<file path="src/rtl/s1_mem_pkg.sv">
// Shared types and constants for the memory access controller.
package s1_mem_pkg;

   // Controller FSM states
   typedef enum logic [1:0] {
      ST_IDLE = 2'd0,
      ST_BUS  = 2'd1,
      ST_RESP = 2'd2
   } state_t;

   // Response error codes
   localparam logic [1:0] ERR_OK       = 2'd0;
   localparam logic [1:0] ERR_MISALIGN = 2'd1;
   localparam logic [1:0] ERR_BUS      = 2'd2;
   localparam logic [1:0] ERR_TIMEOUT  = 2'd3;

   // Access size decode of fn4[1:0]; 3 also means word
   localparam logic [1:0] SZ_BYTE = 2'd0;
   localparam logic [1:0] SZ_HALF = 2'd1;
   localparam logic [1:0] SZ_WORD = 2'd2;

endpackage

</file>
<file path="src/rtl/mem_align_chk.sv">
// Flags accesses whose address is not a multiple of the access size.
module mem_align_chk
   import s1_mem_pkg::*;
(
   input  logic [1:0] addr,
   input  logic [3:0] fn4,
   output logic       misaligned
);

   logic [1:0] size;
   logic       unused_fn4;

   assign size       = fn4[1:0];
   assign unused_fn4 = ^fn4[3:2];

   // Halfwords need addr[0]==0, words need addr[1:0]==0
   always_comb begin
      misaligned = 1'b0;
      if (size == SZ_HALF) begin
         misaligned = addr[0];
      end else if (size >= SZ_WORD) begin
         misaligned = (addr != 2'b00);
      end
   end

endmodule

</file>
<file path="src/rtl/mem_access_ctrl.sv">
// Load/store unit front end: accepts one pipeline request, runs a single
// bus transfer with timeout, and holds the response until it is consumed.
module mem_access_ctrl
   import s1_mem_pkg::*;
#(
   parameter int unsigned TIMEOUT_CYCLES = 255,
   parameter bit          MISALIGN_TRAP  = 1'b1
) (
   input  logic        clk,
   input  logic        rst_n,
   input  logic        req_valid,
   output logic        req_ready,
   input  logic        req_we,
   input  logic [31:0] req_addr,
   input  logic [3:0]  req_fn4,
   input  logic [31:0] req_wdata,
   input  logic [3:0]  req_mask,
   output logic        resp_valid,
   input  logic        resp_ready,
   output logic [31:0] resp_rdata,
   output logic [3:0]  resp_fn4,
   output logic [1:0]  resp_addr_low,
   output logic [1:0]  resp_err,
   output logic        bus_req,
   output logic        bus_we,
   output logic [31:0] bus_addr,
   output logic [31:0] bus_wdata,
   output logic [3:0]  bus_be,
   input  logic        bus_ack,
   input  logic        bus_err,
   input  logic [31:0] bus_rdata
);

   localparam logic [7:0] TIMEOUT_LIM = 8'(TIMEOUT_CYCLES);

   state_t     state;
   logic [7:0] wait_cnt;
   logic       misaligned;
   logic       trap;

   mem_align_chk u_align (
      .addr       (req_addr[1:0]),
      .fn4        (req_fn4),
      .misaligned (misaligned)
   );

   assign trap = MISALIGN_TRAP && misaligned;

   // Controller FSM with all outputs registered
   always_ff @(posedge clk) begin
      if (!rst_n) begin
         state         <= ST_IDLE;
         wait_cnt      <= '0;
         req_ready     <= 1'b1;
         resp_valid    <= 1'b0;
         resp_rdata    <= '0;
         resp_fn4      <= '0;
         resp_addr_low <= '0;
         resp_err      <= ERR_OK;
         bus_req       <= 1'b0;
         bus_we        <= 1'b0;
         bus_addr      <= '0;
         bus_wdata     <= '0;
         bus_be        <= '0;
      end else begin
         case (state)
            ST_IDLE: begin
               if (req_valid) begin
                  req_ready     <= 1'b0;
                  resp_fn4      <= req_fn4;
                  resp_addr_low <= req_addr[1:0];
                  resp_rdata    <= '0;
                  if (trap) begin
                     state      <= ST_RESP;
                     resp_valid <= 1'b1;
                     resp_err   <= ERR_MISALIGN;
                  end else begin
                     state     <= ST_BUS;
                     wait_cnt  <= '0;
                     bus_req   <= 1'b1;
                     bus_we    <= req_we;
                     bus_addr  <= {req_addr[31:2], 2'b00};
                     bus_wdata <= req_wdata;
                     bus_be    <= req_we ? req_mask : 4'b1111;
                  end
               end
            end
            ST_BUS: begin
               // bus_err has priority over a simultaneous bus_ack
               if (bus_err) begin
                  state      <= ST_RESP;
                  bus_req    <= 1'b0;
                  resp_valid <= 1'b1;
                  resp_err   <= ERR_BUS;
               end else if (bus_ack) begin
                  state      <= ST_RESP;
                  bus_req    <= 1'b0;
                  resp_valid <= 1'b1;
                  resp_err   <= ERR_OK;
                  resp_rdata <= bus_we ? 32'd0 : bus_rdata;
               end else begin
                  wait_cnt <= wait_cnt + 8'd1;
                  if (wait_cnt + 8'd1 == TIMEOUT_LIM) begin
                     state      <= ST_RESP;
                     bus_req    <= 1'b0;
                     resp_valid <= 1'b1;
                     resp_err   <= ERR_TIMEOUT;
                  end
               end
            end
            ST_RESP: begin
               if (resp_ready) begin
                  state      <= ST_IDLE;
                  resp_valid <= 1'b0;
                  req_ready  <= 1'b1;
               end
            end
            default: begin
               state      <= ST_IDLE;
               req_ready  <= 1'b1;
               resp_valid <= 1'b0;
               bus_req    <= 1'b0;
            end
         endcase
      end
   end

endmodule

</file>
<file path="config.mk">
export PLATFORM = ihp-sg13g2
export DESIGN_NAME = mem_access_ctrl
export DESIGN_NICKNAME = d
export VERILOG_FILES = /design/src/rtl/s1_mem_pkg.sv /design/src/rtl/mem_align_chk.sv /design/src/rtl/mem_access_ctrl.sv
export SDC_FILE = /design/constraint.sdc
export NUM_CORES = 1
export LEC_CHECK = 0
export BUFFER_PORTS_ARGS = -buffer_cell sg13g2_buf_1
export CAP_MARGIN = 40
export CORE_MARGIN = 22
export CORE_UTILIZATION = 50
export CTS_BUF_LIST = sg13g2_buf_16
export CTS_CLUSTER_SIZE = 5
export DETAILED_ROUTE_END_ITERATION = 6
export GPL_TIMING_DRIVEN = 1
export HOLD_SLACK_MARGIN = 0.06
export PLACE_DENSITY = 0.82
export SETUP_SLACK_MARGIN = 0.3
export SLEW_MARGIN = 10
export SYNTH_ARGS = -nofsm -noshare
export SYNTH_HDL_FRONTEND = slang
export SYNTH_HIERARCHICAL = 1
export SYNTH_SLANG_ARGS = --single-unit
</file>
<file path="constraint.sdc">
create_clock -name clk -period 1.23 [get_ports clk]
set_input_delay 0 -clock clk [delete_from_list [all_inputs] [get_ports clk]]
set_output_delay 0 -clock clk [all_outputs]
set_load 0.01 [all_outputs]
</file>
## Yosys cells after proc, flatten, opt, wreduce, memory -nomap -nowiden

Index checks and enable logic that the tools add are counted.

| word-level totals | value |
|---|---|
| bits in registers | 120 |
| input port bits | 111 |
| output and inout bits | 112 |

| operators by class | value |
|---|---|
| multiplexer cells | 42 |
| bitwise operators | 3 |
| add/subtract/negate cells | 1 |
| magnitude comparators | 1 |
| eq/ne operators | 12 |
| reductions and logical operators | 12 |

Operators by type and width:

| cell | count |
|---|---|
| 32-bit two-way mux | 4 |
| 32-bit case mux with 2 select lines | 1 |
| 8-bit two-way mux | 4 |
| 2-bit two-way mux | 11 |
| 8-bit case mux with 2 select lines | 1 |
| 4-bit AND reduction | 4 |
| 1-bit two-way mux | 15 |
| 2-bit inequality test (second input constant) | 7 |
| 1-bit case mux with 3 select lines | 3 |
| 3-bit AND reduction | 3 |
| 8-bit by 1-bit adder with 8-bit output (second input constant) | 1 |
| 8-bit equality test (second input constant) | 1 |
| 2-bit case mux with 3 select lines | 1 |
| 5-bit AND reduction | 1 |
| 2-bit by 1-bit equality test with 1-bit output (second input constant) | 2 |
| 4-bit two-way mux | 1 |
| 4-bit inequality test (second input constant) | 1 |
| 2-bit case mux with 2 select lines | 1 |
| 2-bit nonzero test | 2 |
| 1-bit NOT | 3 |
| 2-bit equality test (second input constant) | 1 |
| 2-bit >= comparator (second input constant) | 1 |
| 2-bit logical NOT | 1 |
| 2-bit AND reduction | 1 |

## Longest topological paths before layout

Gate-level depths: netlist (run 1).

| logic depth | value |
|---|---|
| depth in word-level cells | 6 |
| gate-level depth with buffers | 9 |
| gate-level depth less buffers | 7 |

## Modules after synthesis

The synthesis (run 1) kept the hierarchy.

By module, submodules not included:

| module | area an instance (um^2) | instances | cells each | seq. area each (um^2) |
|---|---|---|---|---|
| mem_access_ctrl | 9828.5 | 1 | 496 | 5878.7 |
| mem_align_chk | 29.0 | 1 | 3 | 0.0 |

## Worst setup path after synthesis (run 1)

No wires, ideal clock.

| path | value |
|---|---|
| path type | reg-to-reg |
| start | register state[0] |
| end | register bus_we |
| data required time | 1.113 ns |
| library setup time | 0.117 ns |
| stages on the path, launching flop included | 9 |
| buffers on the path | 4 |
| slack | 0.219 ns |
| arrival | 0.895 ns |
| clock period less this slack | 1.011 ns |
| cell sequence | dfrbpq_1 -> buf_8 -> nor2_1 -> buf_4 -> nand2_1 -> buf_8 -> buf_4 -> mux2_1 -> and2_1 |

| on the way | value |
|---|---|
| cells in the longest elaborated chain, start to end | 2 |

Ends and longest elaborated chain:

| element | RTL line | RTL |
|---|---|---|
| from (decl) | mem_access_ctrl.sv:36 | `state_t state;` |
| from (signal assigned) | mem_access_ctrl.sv:52 | `state <= ST_IDLE;` |
| from (signal assigned) | mem_access_ctrl.sv:74 | `state <= ST_RESP;` |
| from (signal assigned) | mem_access_ctrl.sv:78 | `state <= ST_BUS;` |
| 2-bit logical NOT | mem_access_ctrl.sv:66 | `case (state)` |
| 3-bit AND reduction (no line) | -- |  |
| to (signal assigned) | mem_access_ctrl.sv:81 | `bus_we <= req_we;` |
| to (decl) | mem_access_ctrl.sv:25 | `output logic bus_we,` |

Every way passes these cells.
A chain may end at the register's enable or synchronous reset.

## Worst setup path after layout (run 1)

| path | value |
|---|---|
| start | register state[0] |
| end | register resp_err[1] |

| on the way | value |
|---|---|
| cells in the longest elaborated chain, start to end | 3 |
| elaborated cells on any way between the ends | 8 |

Ends and longest elaborated chain:

| element | RTL line | RTL |
|---|---|---|
| 2-bit by 1-bit equality test with 1-bit output or 2-bit logical NOT (tied branches) | mem_access_ctrl.sv:66 |  |
| 4-bit inequality test (no line), or another cell as far along | -- |  |
| 4-bit AND reduction (no line) | -- |  |
| to (signal assigned) | mem_access_ctrl.sv:59 | `resp_err <= ERR_OK;` |
| to (signal assigned) | mem_access_ctrl.sv:76 | `resp_err <= ERR_MISALIGN;` |
| to (signal assigned) | mem_access_ctrl.sv:94 | `resp_err <= ERR_BUS;` |
| to (decl) | mem_access_ctrl.sv:23 | `output logic [1:0] resp_err,` |

Several ways; a longest one is shown, not always the timed one.

==> results of run 1 <==
worst reg2reg max path, stage by stage (launching register included):
cell and delay, ns:
dfrbpq_2 0.22, buf_2 0.11, nor2b_2 0.17, nand2_2 0.09
o21ai_1 0.31, a22oi_1 0.16, nor2_1 0.11
Yosys cell counts, drive strengths merged, types with 3 or more instances:
master  count  area, µm²
dfrbpq    120       5880
and2       63        572
mux2       63       1140
a21oi      56        519
nand2      51        374
buf        38        383
nand3      38        345
nor2       19        142
inv        12       67.1
o21ai       8       72.6
nor3        5       52.6
nand2b      3       27.2
xnor2       3       43.5
worst paths after layout:
kind	startpoint	endpoint	slack, ns	depth (start not counted)
min reg2reg	resp_rdata[29]	resp_rdata[29]	0.30	2
max	state[0]	resp_err[1]	-0.07	6
min	rst_n	bus_wdata[26]	0.07	3
max reg2reg	state[0]	resp_err[1]	-0.07	6
sequential cells by signal, indices dropped and copies added, names as in the netlist, 2 cells and up:
| register | count |
|---|---|
| bus_wdata | 32 |
| wait_cnt | 8 |
| state | 2 |
| resp_err | 2 |
| bus_be | 4 |
| resp_fn4 | 4 |
| resp_rdata | 32 |
| bus_addr | 30 |
| resp_addr_low | 2 |
metal layers:
| layer | vias to the layer above | share of wire | GRT usage |
|---|---|---|---|
| Metal5 | - | 0.00046 | 0 |
| Metal2 | 3432 | 0.47 | 0.393 |
| Metal3 | 749 | 0.37 | 0.187 |
| Metal1 | 2800 | - | - |
| Metal4 | 8 | 0.15 | 0.0199 |
cells in the final DEF (no fill, tap or decap), types with 3 or more instances in the layout:
master         netlist  layout
a21oi_1             54      21
a21oi_2              2      35
and2_1              63      62
buf_1               25     267
buf_16               0      66
buf_2                1      11
buf_4               10       3
buf_8                2      25
dfrbpq_1           120     115
dfrbpq_2             0       5
dlygate4sd3_1        0     108
inv_1               11      19
mux2_1              63      63
nand2_1             50      20
nand2_2              1      31
nand3_1             38      38
nor2_1              18       9
nor2_2               1      10
nor3_2               1       3
o21ai_1              8       8
tiehi                1     120
xnor2_1              3       3
where the power goes:
part	internal [µW]	switching (µW)
sequential	5580	119
clock	5780	2160
combinational	1070	912
stage by stage:
step                      cells  TNS (ns)  total power (µW)
final                      1069    -0.407             15600
after global routing       1069     -1.23             15900
after CTS                  1048         0             14800
after detailed placement    859         0              6670
after global placement      859         0              6640
after floorplan             619         0              6390
timing repair:
item,in CTS,in global routing
hold buffers,108,0
setup endpoints to repair,117,119
setup buffers,24,21
pin swaps,76,40
resized for setup,94,86
hold endpoints to repair,108,0
area by class of cell:
class,instances,share of cell area
flip-flops and latches,120,0.324
multi-input cells,327,0.213
repair buffers,431,0.286
tie cells,122,0.0487
clock inverters,8,0.00239
clock buffers,49,0.122
inverters,12,0.00369
logic make-up after synthesis:
logic type / after synthesis / synth area share
other: 2 / 0.00147
AOI/OAI and AO/OA: 70 / 0.0677
muxes: 63 / 0.116
xor gates and xnor gates: 4 / 0.00589
DFF: 120 / 0.596
buffers and inverters: 50 / 0.0456
and+or+nand+nor: 190 / 0.167
==> flow_metrics.env, run 1 <==
export IMPL_status="finished with violations"
export IMPL_violations="fanout limit, setup timing"
export IMPL_dieArea_mm2=0.0340
export IMPL_ys_types=35
export IMPL_cpMaxStageDelayCell="o21ai_1"
export IMPL_finalCritPeriodShare=1.06
export IMPL_design_area_mm2=0.0182
export IMPL_maxSlewViolCount=0
export IMPL_die_h_um=184
export IMPL_ys_seq_area_frac=0.596
export IMPL_worst_slack_ns=-0.0745
export IMPL_overflow=0
export IMPL_max_cap_viol_count=0
export IMPL_vdd_drop_max_mv=16.6
export IMPL_crit_buf_inv=1
export IMPL_core_area_mm2=0.0191
export IMPL_placed_cell_area_mm2=0.0125
export IMPL_root_buffer="buf_16"
export IMPL_syn_area_mm2=0.00986
export IMPL_grt_pass1_vias=6238
export IMPL_worst_slew_pin_slew_ns=0.343
export IMPL_leakagePower_uw=0.310
export IMPL_layout_drive_gt1_share=0.183
export IMPL_pre_cts_ws_ns=0.0427
export IMPL_finalHoldViolCount=0
export IMPL_post_route_min_period_ns=1.30
export IMPL_wl_metal2_um=21300
export IMPL_clkLatencyLatePin_ns=0.29
export IMPL_area_delta_synth_final_pct=84.5
export IMPL_clkSinkCount=120
export IMPL_drt_iter0_markers=934
export IMPL_crit_fanout=5
export IMPL_nets=1174
export IMPL_die_w_um=184
export IMPL_antenna_found_initial=0
export IMPL_wl_metal3_um=17000
export IMPL_grt_max_degree=17
export IMPL_drv_fanout=1
export IMPL_grt_pass1_wl_um=52800
export IMPL_place_hpwl_um=18800
export IMPL_ioPinCount=223
export IMPL_endpoint_kind="flip-flop"
export IMPL_ctsLongestPathBuffers=3
export IMPL_start_util=0.517
export IMPL_ys_flop_type="dfrbpq_1"
export IMPL_cts_buffers=49
export IMPL_min_path_type="input pin to flip-flop"
export IMPL_fillerInstances=278
export IMPL_start_kind="flip-flop"
export IMPL_tap_cells=0
export IMPL_multi_input_area_mm2=0.00387
export IMPL_max_freq_ghz=0.767
export IMPL_ys_ff_latch=120
export IMPL_finalWirelength_um=45300
export IMPL_metal4WireLength_um=7010
export IMPL_arrival_ns=1.45
export IMPL_cts_reportedPaths_clkPinSlew_ns=0.02
export IMPL_rows=36
export IMPL_worstPathCellList="buf_2 -> nor2b_2 -> nand2_2 -> o21ai_1 -> a22oi_1 -> nor2_1"
export IMPL_required_ns=1.38
export IMPL_avgSynthCellArea_um2=19.8
export IMPL_drc=0
export IMPL_port_buffers=220
export IMPL_path_class="flip-flop to flip-flop"
export IMPL_utilization=0.953
export IMPL_gp_congestion=0.587
export IMPL_slew_limit_headroom=0.863
export IMPL_first_pass_iters=5
export IMPL_track_usage=0.143
export IMPL_area_sequential_mm2=0.00589
export IMPL_rsz0062_at_grt="yes"
export IMPL_clock_skew_ns=0.00978
export IMPL_vias=6989
export IMPL_cts_tree="done"
export IMPL_drtAntennaViolNets=0
export IMPL_p_per_area_mw_per_mm2=859
export IMPL_synthCells=499
export IMPL_viasPerCell=6.54
export IMPL_cpPeakStageDelay_ns=0.31
export IMPL_finalSetupViolCount=10
export IMPL_yosys_warnings=4
export IMPL_antenna_cells=0
export IMPL_whs_ns=0.0711
export IMPL_wl_per_cell_um=42.4
export IMPL_cts_htree_levels=5
export IMPL_crit_family="compound AO/OA/AOI/OAI gates"
Note: power is estimated with default switching activity, not from simulation.
==> run 2: changes to the inputs <==
Settings changed: ABC_AREA set to 1.
==> run 2 against run 1 <==
The flow now stops in global routing (5_1_grt). Synthesized area down 3.3%. Synthesized cell count up 13%.
==> flow_metrics.env, run 2 <==
export IMPL_ys_types=24
export IMPL_root_buffer="buf_16"
export IMPL_cts_buffers=49
export IMPL_rows=36
export IMPL_die_h_um=182
export IMPL_synthTopCellsByArea="dfrbpq_1 62%, a21oi_1 11%, o21ai_1 11%, inv_1 5.1%, nand2_1 3.5%"
export IMPL_ctsLongestPathBuffers=3
export IMPL_antenna_found_initial=0
export IMPL_syn_area_mm2=0.00953
export IMPL_synth_area_leader_cell="dfrbpq_1"
export IMPL_synthXorXnorAreaFrac=0
export IMPL_synth_compound_area_share=0.219
export IMPL_ys_flop_type="dfrbpq_1"
export IMPL_synth_commonest_cells="120 x dfrbpq_1, 116 x a21oi_1, 111 x o21ai_1, 89 x inv_1, 46 x nand2_1"
export IMPL_worstEndpointType="sequential cell input"
export IMPL_lastStage="global routing (5_1_grt)"
export IMPL_cts_htree_levels=5
export IMPL_yosysMostFrequentCell="dfrbpq_1"
export IMPL_port_buffers=220
export IMPL_ys_seq_area_frac=0.617
export IMPL_yosys_warnings=4
export IMPL_avgSynthCellArea_um2=16.8
export IMPL_pre_cts_ws_ns=0.0495
export IMPL_grt_worst_endpoint="wait_cnt[7]$_SDFFE_PN0P_/D"
export IMPL_start_util=0.508
export IMPL_synth_comb_area_leader="compound AO/OA/AOI/OAI gates"
export IMPL_die_w_um=182
export IMPL_muxShareOfSynthArea=0
export IMPL_place_hpwl_um=18400
export IMPL_ys_ff_latch=120
export IMPL_grt_max_degree=17
export IMPL_synth_top_area_share=0.617
export IMPL_synthCells=566
export IMPL_gp_congestion=0.616
export IMPL_clkSinkCount=120
export IMPL_yosys_area_share_simple=0.0750
export IMPL_error_line="[ERROR DPL-0033] detailed placement checks failed during check placement."
export IMPL_ioPinCount=223
export IMPL_status="did not finish"
## run 2: logic make-up after synthesis
group | count (synthesis)
buf+inv | 129
simple gates | 86
other cells | 2
flops | 120
compound gates | 229
## run 2: timing repair
action                                 in CTS
pin swaps                                  20
hold buffers                              110
gates resized for setup                    95
endpoints found under the hold margin     109
setup endpoints to repair                 107
setup buffers                              25
## run 2: stage by stage
stage	hold slack, ns	area [µm²]	std cells
after floorplan	0.0994	10500	686
after global placement	0.159	12300	935
after detailed placement	0.161	12300	935
after CTS	0.0364	17300	1127
==> run 3: changes to the inputs <==
Settings changed: CORE_UTILIZATION 50 to 36, CTS_BUF_LIST sg13g2_buf_16 to not set, CTS_CLUSTER_SIZE 5 to not set, HOLD_SLACK_MARGIN 0.06 to not set, PLACE_DENSITY 0.82 to not set, PLACE_DENSITY_LB_ADDON set to 0.15, SETUP_SLACK_MARGIN 0.3 to not set.
==> run 3 against run 2 <==
Synthesized cell count is the same. The flow now finishes, with violations (fanout limit). Synthesized area is the same.
==> flow_metrics.env, run 3 <==
export IMPL_grt_pass1_wl_um=38400
export IMPL_start_kind="flip-flop"
export IMPL_area_sequential_mm2=0.00588
export IMPL_start_util=0.370
export IMPL_gp_congestion=0.595
export IMPL_min_path_type="input pin to flip-flop"
export IMPL_crit_family="buffers and inverters"
export IMPL_vias=5277
export IMPL_antenna_found_initial=0
export IMPL_ioPinCount=223
export IMPL_root_buffer="buf_8"
export IMPL_port_buffers=220
export IMPL_leakagePower_uw=0.751
export IMPL_drv_fanout=1
export IMPL_grt_pass1_vias=5689
export IMPL_avgSynthCellArea_um2=16.8
export IMPL_slew_limit_headroom=0.897
export IMPL_instances_no_fill=1114
export IMPL_die_h_um=207
export IMPL_ys_types=24
export IMPL_violations="fanout limit"
export IMPL_clkLatencyLatePin_ns=0.36
export IMPL_ys_ff_latch=120
export IMPL_finalHoldViolCount=0
export IMPL_nets=1219
export IMPL_antenna_cells=0
export IMPL_rows=42
export IMPL_max_freq_ghz=0.847
export IMPL_utilization=0.618
export IMPL_p_per_area_mw_per_mm2=790
export IMPL_layout_drive_gt1_share=0.0978
export IMPL_synth_top_area_share=0.617
export IMPL_place_hpwl_um=18800
export IMPL_worst_slew_pin_slew_ns=0.258
export IMPL_cpMaxStageDelayCell="dlygate4sd3_1"
export IMPL_ctsLongestPathBuffers=3
export IMPL_worstPathCellList="nor2_2 -> nand2_2 -> buf_1 -> o21ai_1 -> a21oi_1 -> dlygate4sd3_1"
export IMPL_cts_htree_levels=5
export IMPL_grt_max_degree=17
export IMPL_post_route_min_period_ns=1.18
export IMPL_core_area_mm2=0.0258
export IMPL_drt_iter0_markers=220
export IMPL_status="finished with violations"
export IMPL_vdd_drop_max_mv=8.51
export IMPL_finalSetupViolCount=0
export IMPL_finalCritPeriodShare=0.960
export IMPL_crit_fanout=6
export IMPL_wl_per_cell_um=23.2
export IMPL_tap_cells=0
export IMPL_path_class="flip-flop to flip-flop"
export IMPL_cts_buffers=49
export IMPL_overflow=0
export IMPL_fillerInstances=1284
export IMPL_synth_area_leader_cell="dfrbpq_1"
export IMPL_dieArea_mm2=0.0427
export IMPL_cts_reportedPaths_clkPinSlew_ns=0.02
export IMPL_clock_skew_ns=0.00482
export IMPL_yosysMostFrequentCell="dfrbpq_1"
export IMPL_maxSlewViolCount=0
export IMPL_clkSinkCount=120
export IMPL_syn_area_mm2=0.00953
export IMPL_multi_input_area_mm2=0.00281
export IMPL_placed_cells=940
export IMPL_area_delta_synth_final_pct=67.1
export IMPL_synthTopCellsByArea="dfrbpq_1 62%, a21oi_1 11%, o21ai_1 11%, inv_1 5.1%, nand2_1 3.5%"
export IMPL_cts_tree="done"
export IMPL_required_ns=1.47
export IMPL_arrival_ns=1.42
export IMPL_yosys_warnings=4
export IMPL_max_cap_viol_count=0
export IMPL_cpPeakStageDelay_ns=0.38
export IMPL_track_usage=0.0806
export IMPL_viasPerCell=4.74
export IMPL_ys_seq_area_frac=0.617
export IMPL_finalWirelength_um=25800
export IMPL_endpoint_kind="flip-flop"
export IMPL_largestRegisters="bus_wdata: 32 flops, resp_rdata: 32 flops, bus_addr: 30 flops"
export IMPL_first_pass_iters=4
export IMPL_synthCells=566
export IMPL_drtAntennaViolNets=0
export IMPL_mostFrequentLayoutCells="261 x buf_1, 120 x tiehi, 119 x dfrbpq_1"
export IMPL_crit_buf_inv=2
export IMPL_synth_commonest_cells="120 x dfrbpq_1, 116 x a21oi_1, 111 x o21ai_1, 89 x inv_1, 46 x nand2_1"
export IMPL_drc=0
export IMPL_ys_flop_type="dfrbpq_1"
export IMPL_final_common_cell="buf_1"
export IMPL_die_w_um=207
==> run 3: layer usage <==
layer | vias up | wire length (µm) | global-route usage
Metal5 | - | 0 | 0
Metal4 | 0 | 368 | 0
Metal3 | 60 | 12100 | 0.136
Metal2 | 2288 | 13400 | 0.192
Metal1 | 2929 | - | -
==> run 3: cell families after synthesis <==
family,count (synthesis),share of synthesized area
other cells,2,0.00152
buf+inv,129,0.0880
simple gates,86,0.0750
flops,120,0.617
compound gates,229,0.219
==> run 3: final cells by class <==
class,count,share of cell area
Clock inverter,8,0.00273
Sequential cell,120,0.369
Timing Repair Buffer,410,0.270
Clock buffer,49,0.0945
Inverter,90,0.0311
Tie cell,122,0.0556
Multi-Input combinational cell,315,0.177
==> run 3: worst min-delay path: stages <==
cell and delay, ns:
buf_1 0.08, inv_1 0.06, o21ai_1 0.06, nand2_1 0.04
a22oi_1 0.05, nand2_1 0.04
==> run 3: per-stage QoR <==
step / cell area [µm²] / total power [µW] / TNS (ns) / hold slack [ns] / setup WS (ns)
6_report: 15900 / 12600 / 0 / 0.0341 / 0.0488
5_1_grt: 15900 / 13000 / -0.0135 / 0.0354 / -0.00968
4_1_cts: 15800 / 12600 / 0 / 0.00326 / 0.0193
3_5_place_dp: 12500 / 6980 / -0.0179 / 0.158 / -0.00934
3_3_place_gp: 12500 / 6970 / 0 / 0.159 / 0.0820
2_1_floorplan: 10400 / 6420 / 0 / 0.0994 / 0.248
==> run 3: what timing repair did <==
item | in CTS | in global routing
endpoints found under the hold margin | 110 | 0
hold buffers | 110 | 0
pin swaps | 1 | 4
setup buffers | 2 | 5
gates cloned | 0 | 0
endpoints found under the setup margin | 5 | 46
resized for setup | 1 | 13
==> run 3: where the power goes <==
part	internal [µW]	total [µW]	switching, µW
clock network	3870	5390	1530
logic	636	1300	668
registers	5760	5880	128
total	10300	12600	2320
==> run 3: final timing paths <==
check / start / endpoint / slack, ns / cells after the start
min: req_valid / req_ready / 0.03 / 6
min reg2reg: resp_addr_low[1] / resp_addr_low[1] / 0.28 / 2
max: state[0] / resp_fn4[1] / 0.05 / 6
max reg2reg: state[0] / resp_fn4[1] / 0.05 / 6
